[config.mk]
export PLATFORM = asap7
export DESIGN_NAME = rv32_dma
export DESIGN_NICKNAME = d
export VERILOG_FILES = /design/src/rtl/rv32_dma.sv
export SDC_FILE = /design/constraint.sdc
export NUM_CORES = 1
export LEC_CHECK = 0
export CAP_MARGIN = 20
export CORE_ASPECT_RATIO = 0.9
export CORE_MARGIN = 1
export CORE_UTILIZATION = 30
export CORNER = BC
export CTS_BUF_LIST = BUFx16f_ASAP7_75t_R
export CTS_CLUSTER_DIAMETER = 40
export DETAILED_ROUTE_END_ITERATION = 8
export DONT_BUFFER_PORTS = 1
export SYNTH_ARGS = -nofsm -noshare
export SYNTH_HDL_FRONTEND = slang
export SYNTH_SLANG_ARGS = --single-unit
[constraint.sdc]
# times in ps, capacitances in fF
create_clock -name clk -period 610 [get_ports clk]
set_input_delay 122 -clock clk [delete_from_list [all_inputs] [get_ports clk]]
set_output_delay 122 -clock clk [all_outputs]
set_load 0.5 [all_outputs]
[src/rtl/rv32_dma.sv]
// Word-granular DMA master on the picorv32 native memory bus: copies len words src->dst.
// Optional fill mode (constant word to dst) is compiled in with `define RV32_DMA_FILL_EN.
module rv32_dma #(
  parameter int unsigned LEN_WIDTH = 16
) (
  input  logic                 clk,
  input  logic                 reset,
  input  logic                 start,
  input  logic [31:0]          src_addr,
  input  logic [31:0]          dst_addr,
  input  logic [LEN_WIDTH-1:0] len,
`ifdef RV32_DMA_FILL_EN
  input  logic                 fill_en,
  input  logic [31:0]          fill_data,
`endif
  output logic                 busy,
  output logic                 done,
  output logic                 rv32_valid,
  input  logic                 rv32_ready,
  output logic [31:0]          rv32_addr,
  output logic [31:0]          rv32_wdata,
  output logic [3:0]           rv32_wstrb,
  input  logic [31:0]          rv32_rdata
);

  localparam int unsigned AW = 32;
  localparam int unsigned DW = 32;
  localparam int unsigned SW = 4;
  localparam logic [AW-1:0] WORD_MASK = ~AW'(3);
  localparam logic [AW-1:0] WORD_STEP = AW'(4);

  typedef enum logic [2:0] {
    S_IDLE,
    S_RD,
    S_RD_GAP,
    S_WR,
    S_WR_GAP,
    S_DONE
  } state_t;

  state_t               r_state, w_state_nxt;
  logic [AW-1:0]        r_src, w_src_nxt;
  logic [AW-1:0]        r_dst, w_dst_nxt;
  logic [LEN_WIDTH-1:0] r_len, w_len_nxt;
  logic [LEN_WIDTH-1:0] r_cnt, w_cnt_nxt;
  logic [DW-1:0]        r_buf, w_buf_nxt;
  logic                 r_fill, w_fill_nxt;

  logic                 r_busy, w_busy_nxt;
  logic                 r_done, w_done_nxt;
  logic                 r_valid, w_valid_nxt;
  logic [AW-1:0]        r_addr, w_addr_nxt;
  logic [DW-1:0]        r_wdata, w_wdata_nxt;
  logic [SW-1:0]        r_wstrb, w_wstrb_nxt;

  logic                 w_fill_req;
  logic [DW-1:0]        w_fill_word;

`ifdef RV32_DMA_FILL_EN
  assign w_fill_req  = fill_en;
  assign w_fill_word = fill_data;
`else
  assign w_fill_req  = 1'b0;
  assign w_fill_word = '0;
`endif

  // Next-state, datapath and next request values (requests are launched from the next state)
  always_comb begin
    w_state_nxt = r_state;
    w_src_nxt   = r_src;
    w_dst_nxt   = r_dst;
    w_len_nxt   = r_len;
    w_cnt_nxt   = r_cnt;
    w_buf_nxt   = r_buf;
    w_fill_nxt  = r_fill;

    case (r_state)
      S_IDLE: begin
        if (start) begin
          w_src_nxt  = src_addr & WORD_MASK;
          w_dst_nxt  = dst_addr & WORD_MASK;
          w_len_nxt  = len;
          w_cnt_nxt  = '0;
          w_fill_nxt = w_fill_req;
          if (w_fill_req) begin
            w_buf_nxt = w_fill_word;
          end
          if (len == '0) begin
            w_state_nxt = S_DONE;
          end else if (w_fill_req) begin
            w_state_nxt = S_WR;
          end else begin
            w_state_nxt = S_RD;
          end
        end
      end
      S_RD: begin
        if (rv32_ready) begin
          w_buf_nxt   = rv32_rdata;
          w_src_nxt   = r_src + WORD_STEP;
          w_state_nxt = S_RD_GAP;
        end
      end
      S_RD_GAP: w_state_nxt = S_WR;
      S_WR: begin
        if (rv32_ready) begin
          w_dst_nxt   = r_dst + WORD_STEP;
          w_cnt_nxt   = r_cnt + LEN_WIDTH'(1);
          w_state_nxt = S_WR_GAP;
        end
      end
      S_WR_GAP: begin
        if (r_cnt == r_len) begin
          w_state_nxt = S_DONE;
        end else if (r_fill) begin
          w_state_nxt = S_WR;
        end else begin
          w_state_nxt = S_RD;
        end
      end
      S_DONE:  w_state_nxt = S_IDLE;
      default: w_state_nxt = S_IDLE;
    endcase

    // Address/data/strobe only change on entry to a request, so they hold through wait states
    w_valid_nxt = (w_state_nxt == S_RD) || (w_state_nxt == S_WR);
    w_addr_nxt  = r_addr;
    w_wdata_nxt = r_wdata;
    w_wstrb_nxt = r_wstrb;
    if (w_state_nxt == S_RD) begin
      w_addr_nxt  = w_src_nxt;
      w_wstrb_nxt = '0;
    end else if (w_state_nxt == S_WR) begin
      w_addr_nxt  = w_dst_nxt;
      w_wdata_nxt = w_buf_nxt;
      w_wstrb_nxt = '1;
    end
    w_busy_nxt = (w_state_nxt == S_RD) || (w_state_nxt == S_RD_GAP) ||
                 (w_state_nxt == S_WR) || (w_state_nxt == S_WR_GAP);
    w_done_nxt = (w_state_nxt == S_DONE);
  end

  // State, datapath and output registers
  always_ff @(posedge clk) begin
    if (reset) begin
      r_state <= S_IDLE;
      r_src   <= '0;
      r_dst   <= '0;
      r_len   <= '0;
      r_cnt   <= '0;
      r_buf   <= '0;
      r_fill  <= 1'b0;
      r_busy  <= 1'b0;
      r_done  <= 1'b0;
      r_valid <= 1'b0;
      r_addr  <= '0;
      r_wdata <= '0;
      r_wstrb <= '0;
    end else begin
      r_state <= w_state_nxt;
      r_src   <= w_src_nxt;
      r_dst   <= w_dst_nxt;
      r_len   <= w_len_nxt;
      r_cnt   <= w_cnt_nxt;
      r_buf   <= w_buf_nxt;
      r_fill  <= w_fill_nxt;
      r_busy  <= w_busy_nxt;
      r_done  <= w_done_nxt;
      r_valid <= w_valid_nxt;
      r_addr  <= w_addr_nxt;
      r_wdata <= w_wdata_nxt;
      r_wstrb <= w_wstrb_nxt;
    end
  end

  assign busy       = r_busy;
  assign done       = r_done;
  assign rv32_valid = r_valid;
  assign rv32_addr  = r_addr;
  assign rv32_wdata = r_wdata;
  assign rv32_wstrb = r_wstrb;

endmodule

==> results of run 1 <==
[metrics by stage]
| stage | instances | area (um2) |
|---|---|---|
| 2_1_floorplan | 1191 | 156 |
| 3_3_place_gp | 1256 | 154 |
| 3_5_place_dp | 1256 | 154 |
| 5_1_grt | 1288 | 163 |
| 6_report | 1288 | 163 |
| 4_1_cts | 1288 | 163 |
[worst max-delay path, stage by stage, from the launching register on]
cell	delay (ps)
DFFHQNx1	71
AND3x1	79
NAND2x1	62
OR4x1	47
AND3x1	46
AND2x2	47
AO222x2	38
[cell usage in the layout, fill, tap and decap left out, types with 11 or more instances in the layout]
| cell | n |
|---|---|
| OA21x2 | 44 |
| OAI21x1 | 17 |
| BUFx16f | 17 |
| OR2x2 | 25 |
| NOR2x1 | 56 |
| DFFHQNx1 | 199 |
| AOI21x1 | 20 |
| AND4x1 | 45 |
| AND3x1 | 36 |
| OR3x1 | 44 |
| AOI211x1 | 36 |
| OA31x2 | 13 |
| AO221x1 | 38 |
| AND2x2 | 38 |
| XOR2x2 | 15 |
| NAND2x1 | 64 |
| INVx1 | 143 |
| AO21x1 | 22 |
| AND5x1 | 14 |
| OR5x1 | 19 |
| OA211x2 | 78 |
| NOR3x1 | 11 |
| OR4x1 | 51 |
| AO32x1 | 29 |
[power breakdown]
| part | internal, mW | leakage [nW] | switching [mW] |
|---|---|---|---|
| logic | 0.0852 | 54.3 | 0.101 |
| registers | 0.547 | 32.5 | 0.0322 |
| clock network | 0.276 | 6.85 | 0.239 |
| total | 0.908 | 93.7 | 0.372 |
[layout make-up]
class	count	share of cell area, %
clock buffer	17	3.35
multi-input combinational	748	52.0
clock inverter	15	1.87
timing repair buffer	6	0.359
sequential	199	35.7
inverter	145	3.92
tap	158	2.83
[routing by layer]
metal | track usage, % | up-vias | share of wire (%)
M2 | 19.4 | 6383 | 39
M4 | 4.41 | 149 | 13
M5 | 2.97 | 8 | 5.5
M6 | 0 | 0 | 0.093
M7 | 0 | - | 0
M1 | - | 4194 | -
M3 | 13.8 | 853 | 42
[flip-flops by register name (all words and copies together), names as in the netlist]
name,count
r_state,3
r_buf,32
rv32_wdata,32
r_src,32
done,1
busy,1
rv32_wstrb,1
r_cnt,16
r_len,16
r_dst,32
rv32_valid,1
rv32_addr,32
[cells by family (layout without fill, tap and decap cells)]
| logic type | after synthesis | after routing | share of synthesized area (%) |
|---|---|---|---|
| xor+xnor | 22 | 22 | 2.27 |
| buf+inv | 244 | 183 | 8.82 |
| compound gates | 318 | 318 | 26.8 |
| simple gates | 408 | 408 | 24.9 |
| flops | 199 | 199 | 37.1 |
[final timing paths]
| check | from | to | cells after the start |
|---|---|---|---|
| hold / removal | r_src[1]$_SDFF_PP0_ | r_src[1]$_SDFF_PP0_ | 1 |
| setup / recovery | r_state[0]$_SDFF_PP0_ | rv32_addr[12]$_SDFFE_PP0P_ | 6 |
| hold reg to reg | r_src[1]$_SDFF_PP0_ | r_src[1]$_SDFF_PP0_ | 1 |
| setup reg to reg | r_state[0]$_SDFF_PP0_ | rv32_addr[12]$_SDFFE_PP0P_ | 6 |
==> run_results.csv, run 1 <==
group,metric,value,unit
die,core_area,513,um2
sta,finalHoldViolations,0,
die,fp-row-count,79,
synthesis,synth.distinct_cells,40,
sta,fin_tns_setup,0,ps
clock_tree,cts_resized,0,
sta,setup_slack,183,ps
cells_and_area,nNetsFinal,1233,
cells_and_area,drive_above_1_share,24.6,%
clock_tree,htreeDepth,4,
sta,max_freq,2340,MHz
clock_tree,cts_setup_buffers,0,
synthesis,yosys-top-cells-count,"199 x DFFHQNx1, 144 x INVx1, 88 x BUFx2",
synthesis,seq_area_frac_synth,37.1,%
critical_path,cp-end-kind,"register",
drt,vias_per_cell,9.00,
cells_and_area,multi_input_comb_area,84.5,um2
drt,wl_m4,568,um
clock_tree,clock_latency,51,ps
die,dieArea,616,um2
power,p_total,1.28,mW
die,die_w,26.1,um
synthesis,synth_flop_cell,"DFFHQNx1",
cells_and_area,antenna_cells,0,
global_routing,grt_max_degree,70,
clock_tree,clkSinkCount,199,
critical_path,critPathLaunchType,"register",
placed_design,dpl.hpwl,3000,um
drt,post-route-drc-count,0,
clock_tree,cts_buffers,17,
synthesis,avgSynthCellArea,0.131,um2
synthesis,yosysMostFrequentCell,"DFFHQNx1",
sta,whs,36.1,ps
cells_and_area,fillers,2183,
drt,dr.pass1.iters,6,
clock_tree,clockBufferDepth,2,
power,p_leak,93.7,nW
critical_path,crit_fanout,28,
synthesis,synth_area_leaders,"DFFHQNx1 37%, OA211x2 5.8%, BUFx2 4.1%",
global_routing,grt_pass1_vias,10000,
synthesis,yosys_warnings,1,
drt,wl_per_cell,3.33,um
cells_and_area,syn_to_final_growth,4.01,%
power,ir_drop,3.26,mV
drt,dr_wl_m3,1790,um
critical_path,path_class,"register to register",
cells_and_area,seqCellArea,58.0,um2
global_routing,grt_pass1_wl,6150,um
sta,finalCritPeriodShare,70.0,%
sta,rsz0062_at_grt,"no",
drt,vias,11600,
synthesis,synth_top_area_cell,"DFFHQNx1",
die,start_util,30.5,%
synthesis,syn_inst,1191,
global_routing,grt_use_total,8.16,%
die,die_y,23.7,um
synthesis,synthArstFlopShare,0,%
placed_design,place_congestion,0.569,
drt,detail-route-antenna-nets,0,
placed_design,dp_slack,204,ps
synthesis,ys_ff_latch,199,
sta,setup_viol,0,
sta,layout_min_cycle_time,427,ps
power,power.density,7870,mW/mm2
critical_path,r2r_slack,183,ps
min_path,hp-class,"register to register",
critical_path,worstPathArrival,469,ps
drt,drt-total-wl,4290,um
sta,worst_slew_pin_slew,252,ps
synthesis,syn_nets,1307,
sta,skew,8.24,ps
cells_and_area,final_util,31.7,%
synthesis,syn_area,156,um2
drt,drt_iter0_markers,385,
clock_tree,clk_pin_slew,15,ps
die,ios,187,
clock_tree,cts_tree,"done",
clock_tree,clock-root-buffer,"BUFx16f",
critical_path,required,652,ps
sta,relSlewSlack,21.3,%
drt,drt-m2-wl,1690,um
run,max-cap-violations,0,
sta,slew_violations,0,
status,outcome,"finished, final reports clean",
placed_design,io_buffers,0,
global_routing,grt_overflow,0,
synthesis,yosysTopAreaCellShare,37.1,%
clock_tree,holdBufCountCts,0,
Note: power is estimated with default switching activity, not from simulation.
==> run 2: changes to the inputs <==
==> constraint.sdc (replaced) <==
# times in ps, capacitances in fF
create_clock -name clk -period 440 [get_ports clk]
set_input_delay 88 -clock clk [delete_from_list [all_inputs] [get_ports clk]]
set_output_delay 88 -clock clk [all_outputs]
set_load 0.5 [all_outputs]
==> run_results.csv, run 2 (same netlist as run 1, synthesis figures left out) <==
group,metric,value,unit
status,outcome,"finished, final reports clean",
die,fp-row-count,79,
drt,drt_iter0_markers,319,
drt,detail-route-antenna-nets,0,
sta,slew_violations,0,
drt,vias_per_cell,9.02,
power,power.density,10900,mW/mm2
clock_tree,clockBufferDepth,2,
critical_path,required,483,ps
drt,drt-total-wl,4320,um
global_routing,grt_overflow,0,
sta,max_freq,3010,MHz
cells_and_area,multi_input_comb_area,84.5,um2
critical_path,critPathBufInv,0,
die,ios,187,
clock_tree,cts_setup_buffers,0,
clock_tree,cts_tree,"done",
critical_path,worstPathCellList,"AND3x1 -> NAND2x1 -> OR4x1 -> AND3x1 -> AND2x2 -> AO222x2",
critical_path,crit_path_frequent_cell,"AND3x1",
cells_and_area,nNetsFinal,1239,
clock_tree,cts_buffers,17,
critical_path,r2r-start,"r_state[0]$_SDFF_PP0_",
critical_path,r2r_slack,108,ps
critical_path,crit_fanout,17,
clock_tree,clk_pin_slew,16,ps
min_path,hp-class,"register to register",
clock_tree,clock-root-buffer,"BUFx16f",
drt,wl_per_cell,3.34,um
sta,layout_min_cycle_time,332,ps
drt,dr.pass1.iters,4,
critical_path,path_delay_family,"simple AND/OR/NAND/NOR gates",
cells_and_area,fin_area,163,um2
global_routing,grt_max_degree,69,
run,max-cap-violations,0,
sta,skew,16.4,ps
cells_and_area,seqCellArea,58.0,um2
critical_path,worst_path_max_delay_cell,"DFFHQNx1",
die,die_w,26.1,um
cells_and_area,drive_above_1_share,24.8,%
drt,post-route-drc-count,0,
min_path,whs_path_depth,1,
die,start_util,30.5,%
sta,setup_viol,0,
placed_design,io_buffers,0,
global_routing,grt_pass1_wl,6200,um
power,p_leak,94.3,nW
sta,relSlewSlack,59.8,%
sta,rsz0062_at_grt,"no",
clock_tree,htreeDepth,4,
clock_tree,holdBufCountCts,0,
critical_path,max_stage_delay,69,ps
placed_design,place_congestion,0.575,
critical_path,path_class,"register to register",
critical_path,cp-end-kind,"register",
critical_path,r2r-end,"rv32_addr[12]$_SDFFE_PP0P_",
cells_and_area,antenna_cells,0,
sta,finalHoldViolations,0,
cells_and_area,fillers,2259,
clock_tree,cts_resized,0,
cells_and_area,final_common_cell,"DFFHQNx1",
sta,fin_tns_setup,0,ps
power,p_total,1.78,mW
global_routing,grt_use_total,8.23,%
min_path,min_from,"r_src[0]$_SDFF_PP0_",
die,core_area,513,um2
placed_design,dpl.hpwl,3070,um
global_routing,grt_pass1_vias,10100,
drt,vias,11700,
drt,dr_wl_m3,1840,um
critical_path,worstPathArrival,375,ps
sta,worst_slew_pin_slew,129,ps
cells_and_area,syn_to_final_growth,4.29,%
die,die_y,23.7,um
critical_path,critPathLaunchType,"register",
sta,finalCritPeriodShare,75.5,%
power,ir_drop,4.43,mV
critical_path,reg2reg_depth,6,
cells_and_area,final_util,31.8,%
min_path,hold_path_end,"r_src[0]$_SDFF_PP0_",
clock_tree,clock_latency,58,ps
drt,wl_m4,577,um
clock_tree,clkSinkCount,199,
placed_design,place_area,155,um2
drt,drt-m2-wl,1700,um
cells_and_area,final_cell_mix,"199 x DFFHQNx1, 145 x INVx1, 78 x OA211x2, 64 x NAND2x1, 56 x NOR2x1",
die,dieArea,616,um2
[run 2: cell types whose count changed in the layout (fill, tap and decap cells not counted), sizes merged]
cell | before | now
CKINVDC | 7 | 6
BUF | 23 | 30
[run 2: power by group]
group / switching, mW / internal, mW / leakage [nW]
Clock: 0.319 / 0.398 / 6.93
Sequential: 0.0443 / 0.758 / 32.5
Combinational: 0.141 / 0.116 / 54.9
Total: 0.504 / 1.27 / 94.3
[run 2: cell type report]
type / count / share of cell area [%]
sequential: 199 / 35.6
inverter: 145 / 3.91
tap: 158 / 2.83
clock buffer: 18 / 3.54
timing repair buffer: 12 / 0.680
clock inverter: 14 / 1.61
multi-input combinational: 748 / 51.8
[run 2: how the worst max path moves through the flow]
stage / start / end / slack [ps] / cells past startpoint
after CTS: r_state[0]$_SDFF_PP0_ / rv32_addr[12]$_SDFFE_PP0P_ / 124 / 6
after global placement: len[5] / rv32_addr[12]$_SDFFE_PP0P_ / 113 / 6
final: r_state[0]$_SDFF_PP0_ / rv32_addr[12]$_SDFFE_PP0P_ / 108 / 6
after detailed placement: len[5] / rv32_addr[12]$_SDFFE_PP0P_ / 112 / 6
after floorplan: len[5] / rv32_addr[13]$_SDFFE_PP0P_ / 155 / 8
after global routing: r_state[0]$_SDFF_PP0_ / rv32_addr[12]$_SDFFE_PP0P_ / 103 / 6
[run 2: worst reg2reg max path, stage by stage, from the launching register on]
cell and delay, ps:
DFFHQNx1 69, AND3x1 33, NAND2x1 32, OR4x1 48, AND3x1 46, AND2x2 49
AO222x2 43
[run 2: per-stage QoR]
| stage | setup slack [ps] | std cells | hold WS (ps) |
|---|---|---|---|
| floorplan | 155 | 1191 | 34.3 |
| global placement | 113 | 1262 | 35.2 |
| detailed placement | 112 | 1262 | 35.4 |
| CTS | 124 | 1294 | 35.7 |
| global route | 103 | 1294 | 37.3 |
| finish | 108 | 1294 | 35.6 |
[run 2: metal layers]
layer / vias up / global-route usage [%]
M1: 4206 / -
M2: 6539 / 19.4
M3: 809 / 14.4
M4: 116 / 4.35
M5: 4 / 2.69
M6: 2 / 0
M7: - / 0
==> run 3: changes to the inputs <==
==> constraint.sdc (replaced) <==
# times in ps, capacitances in fF
create_clock -name clk -period 270 [get_ports clk]
set_input_delay 54 -clock clk [delete_from_list [all_inputs] [get_ports clk]]
set_output_delay 54 -clock clk [all_outputs]
set_load 0.5 [all_outputs]
==> run_results.csv, run 3 (same netlist as run 1, synthesis figures left out) <==
group,metric,value,unit
sta,max_freq,3900,MHz
power,p_total,2.99,mW
critical_path,cp-end-kind,"register",
drt,dr_wl_m3,1790,um
sta,setup_viol,0,
cells_and_area,layout.cells.non_filler,1338,
cells_and_area,final_cell_mix,"198 x DFFHQNx1, 143 x INVx1, 78 x OA211x2, 64 x NAND2x1, 56 x NOR2x1",
placed_design,dp.cells,1306,
critical_path,critPathBufInv,1,
critical_path,r2r-end,"rv32_addr[11]$_SDFFE_PP0P_",
clock_tree,clock-root-buffer,"BUFx16f",
power,netSwitchingPower,877,uW
sta,worst_slew_pin_slew,243,ps
clock_tree,cts_buffers,17,
critical_path,path_delay_family,"simple AND/OR/NAND/NOR gates",
clock_tree,clk_pin_slew,13,ps
cells_and_area,multi_input_comb_area,84.5,um2
power,seqPwrFrac,43.5,%
critical_path,required,312,ps
sta,fin_tns_setup,0,ps
critical_path,max_stage_delay,53,ps
critical_path,worstPathCellList,"OR2x2 -> OR5x1 -> BUFx6f -> OR5x1 -> AO221x1 -> AO32x1 -> OA21x2",
clock_tree,htreeDepth,4,
critical_path,cp-startpoint,"r_dst[3]$_SDFF_PP0_",
sta,whs,8.41,ps
cells_and_area,nNetsFinal,1283,
drt,drt-total-wl,4330,um
sta,finalHoldViolations,0,
clock_tree,cts_setup_buffers,0,
clock_tree,holdBufCountCts,0,
sta,finalCritPeriodShare,94.9,%
critical_path,path_class,"register to register",
sta,layout_min_cycle_time,256,ps
critical_path,worstPathArrival,299,ps
critical_path,crit_fanout,7,
drt,post-route-drc-count,0,
critical_path,crit_path_frequent_cell,"OR5x1",
critical_path,worst_path_max_delay_cell,"OR5x1",
placed_design,place_congestion,0.568,
cells_and_area,final_common_cell,"DFFHQNx1",
global_routing,grt_pass1_wl,6200,um
drt,wl_per_cell,3.23,um
power,switching_share,29.3,%
critical_path,critPathLaunchType,"register",
die,die_w,26.1,um
status,outcome,"finished, final reports clean",
drt,dr.pass1.iters,6,
power,ir_drop,8.00,mV
sta,slew_violations,0,
critical_path,reg2reg_depth,7,
drt,wl_m4,583,um
drt,drt_iter0_markers,390,
cells_and_area,antenna_cells,0,
clock_tree,clkSinkCount,199,
power,p_comb_share,15.0,%
die,die_y,23.7,um
clock_tree,clockBufferDepth,2,
die,dieArea,616,um2
global_routing,grt_pass1_vias,10000,
die,ios,187,
sta,relSlewSlack,23.9,%
min_path,hold_path_end,"r_src[15]$_SDFF_PP0_",
drt,detail-route-antenna-nets,0,
drt,vias,11800,
clock_tree,clock_latency,52,ps
cells_and_area,fillers,2259,
run,max-cap-violations,0,
die,start_util,30.5,%
global_routing,grt_overflow,0,
power,clkPwrFrac,41.5,%
drt,vias_per_cell,8.80,
critical_path,r2r_slack,14,ps
global_routing,grt_use_total,8.24,%
cells_and_area,syn_to_final_growth,7.78,%
clock_tree,cts_tree,"done",
cells_and_area,drive_above_1_share,27.9,%
power,power.density,17700,mW/mm2
die,core_area,513,um2
cells_and_area,seqCellArea,58.0,um2
cells_and_area,final_util,32.9,%
global_routing,grt_max_degree,69,
placed_design,dpl.hpwl,3140,um
min_path,min_from,"src_addr[15]",
die,fp-row-count,79,
power,p_leak,101,nW
critical_path,r2r-start,"r_dst[3]$_SDFF_PP0_",
sta,rsz0062_at_grt,"no",
min_path,hp-class,"input pin to register",
drt,drt-m2-wl,1730,um
placed_design,io_buffers,0,
min_path,whs_path_depth,2,
power,internal-power,2.11,mW
sta,skew,8.55,ps
[run 3: cell count changes in the layout (fill, tap and decap cells not counted), sizes merged]
cell     previous run  this run
INV               153       151
CKINVDC             6         8
BUF                30        74
[run 3: layout make-up]
| class | count | area share [%] |
|---|---|---|
| Timing Repair Buffer | 56 | 3.32 |
| Multi-Input combinational cell | 748 | 50.2 |
| Clock inverter | 14 | 2.12 |
| Tap cell | 158 | 2.73 |
| Sequential cell | 199 | 34.5 |
| Inverter | 145 | 3.78 |
| Clock buffer | 18 | 3.43 |
[run 3: worst max-delay path by stage]
stage,endpoint,slack (ps),cells past startpoint
floorplan,rv32_addr[13]$_SDFFE_PP0P_,19,8
global placement,rv32_addr[15]$_SDFFE_PP0P_,14,7
detailed placement,rv32_addr[21]$_SDFFE_PP0P_,12,7
CTS,rv32_addr[6]$_SDFFE_PP0P_,9,7
global route,rv32_addr[21]$_SDFFE_PP0P_,7,7
finish,rv32_addr[11]$_SDFFE_PP0P_,14,7
[run 3: worst reg2reg max path: stages, from the launching register on]
cell	delay [ps]
DFFHQNx1	45
OR2x2	25
OR5x1	53
BUFx6f	25
OR5x1	33
AO221x1	26
AO32x1	25
OA21x2	17
[run 3: power groups by stage]
stage,Sequential (mW),Clock (mW),Combinational [mW]
after floorplan,1.33,0,0.395
after global placement,1.33,0,0.445
after detailed placement,1.33,0,0.447
after CTS,1.30,1.25,0.449
after global routing,1.30,1.29,0.471
final,1.30,1.24,0.449
[run 3: routing by layer]
metal	global-route usage, %	share of wire [%]	up-vias
M1	-	-	4293
M2	19.7	40	6454
M3	13.8	41	883
M4	4.49	13	137
M5	2.92	5.3	6
M6	0	0	2
M7	0	0	-
[run 3: through the flow]
| stage | worst slack [ps] | area (um2) |
|---|---|---|
| 2_1_floorplan | 19.4 | 156 |
| 3_3_place_gp | 13.6 | 159 |
| 3_5_place_dp | 11.9 | 159 |
| 4_1_cts | 8.95 | 168 |
| 5_1_grt | 7.06 | 168 |
| 6_report | 13.7 | 168 |
[run 3: repair_timing]
item	4_1_cts	5_1_grt
endpoints found under the setup margin	0	3
resized for setup	0	1
hold endpoints to repair	0	0
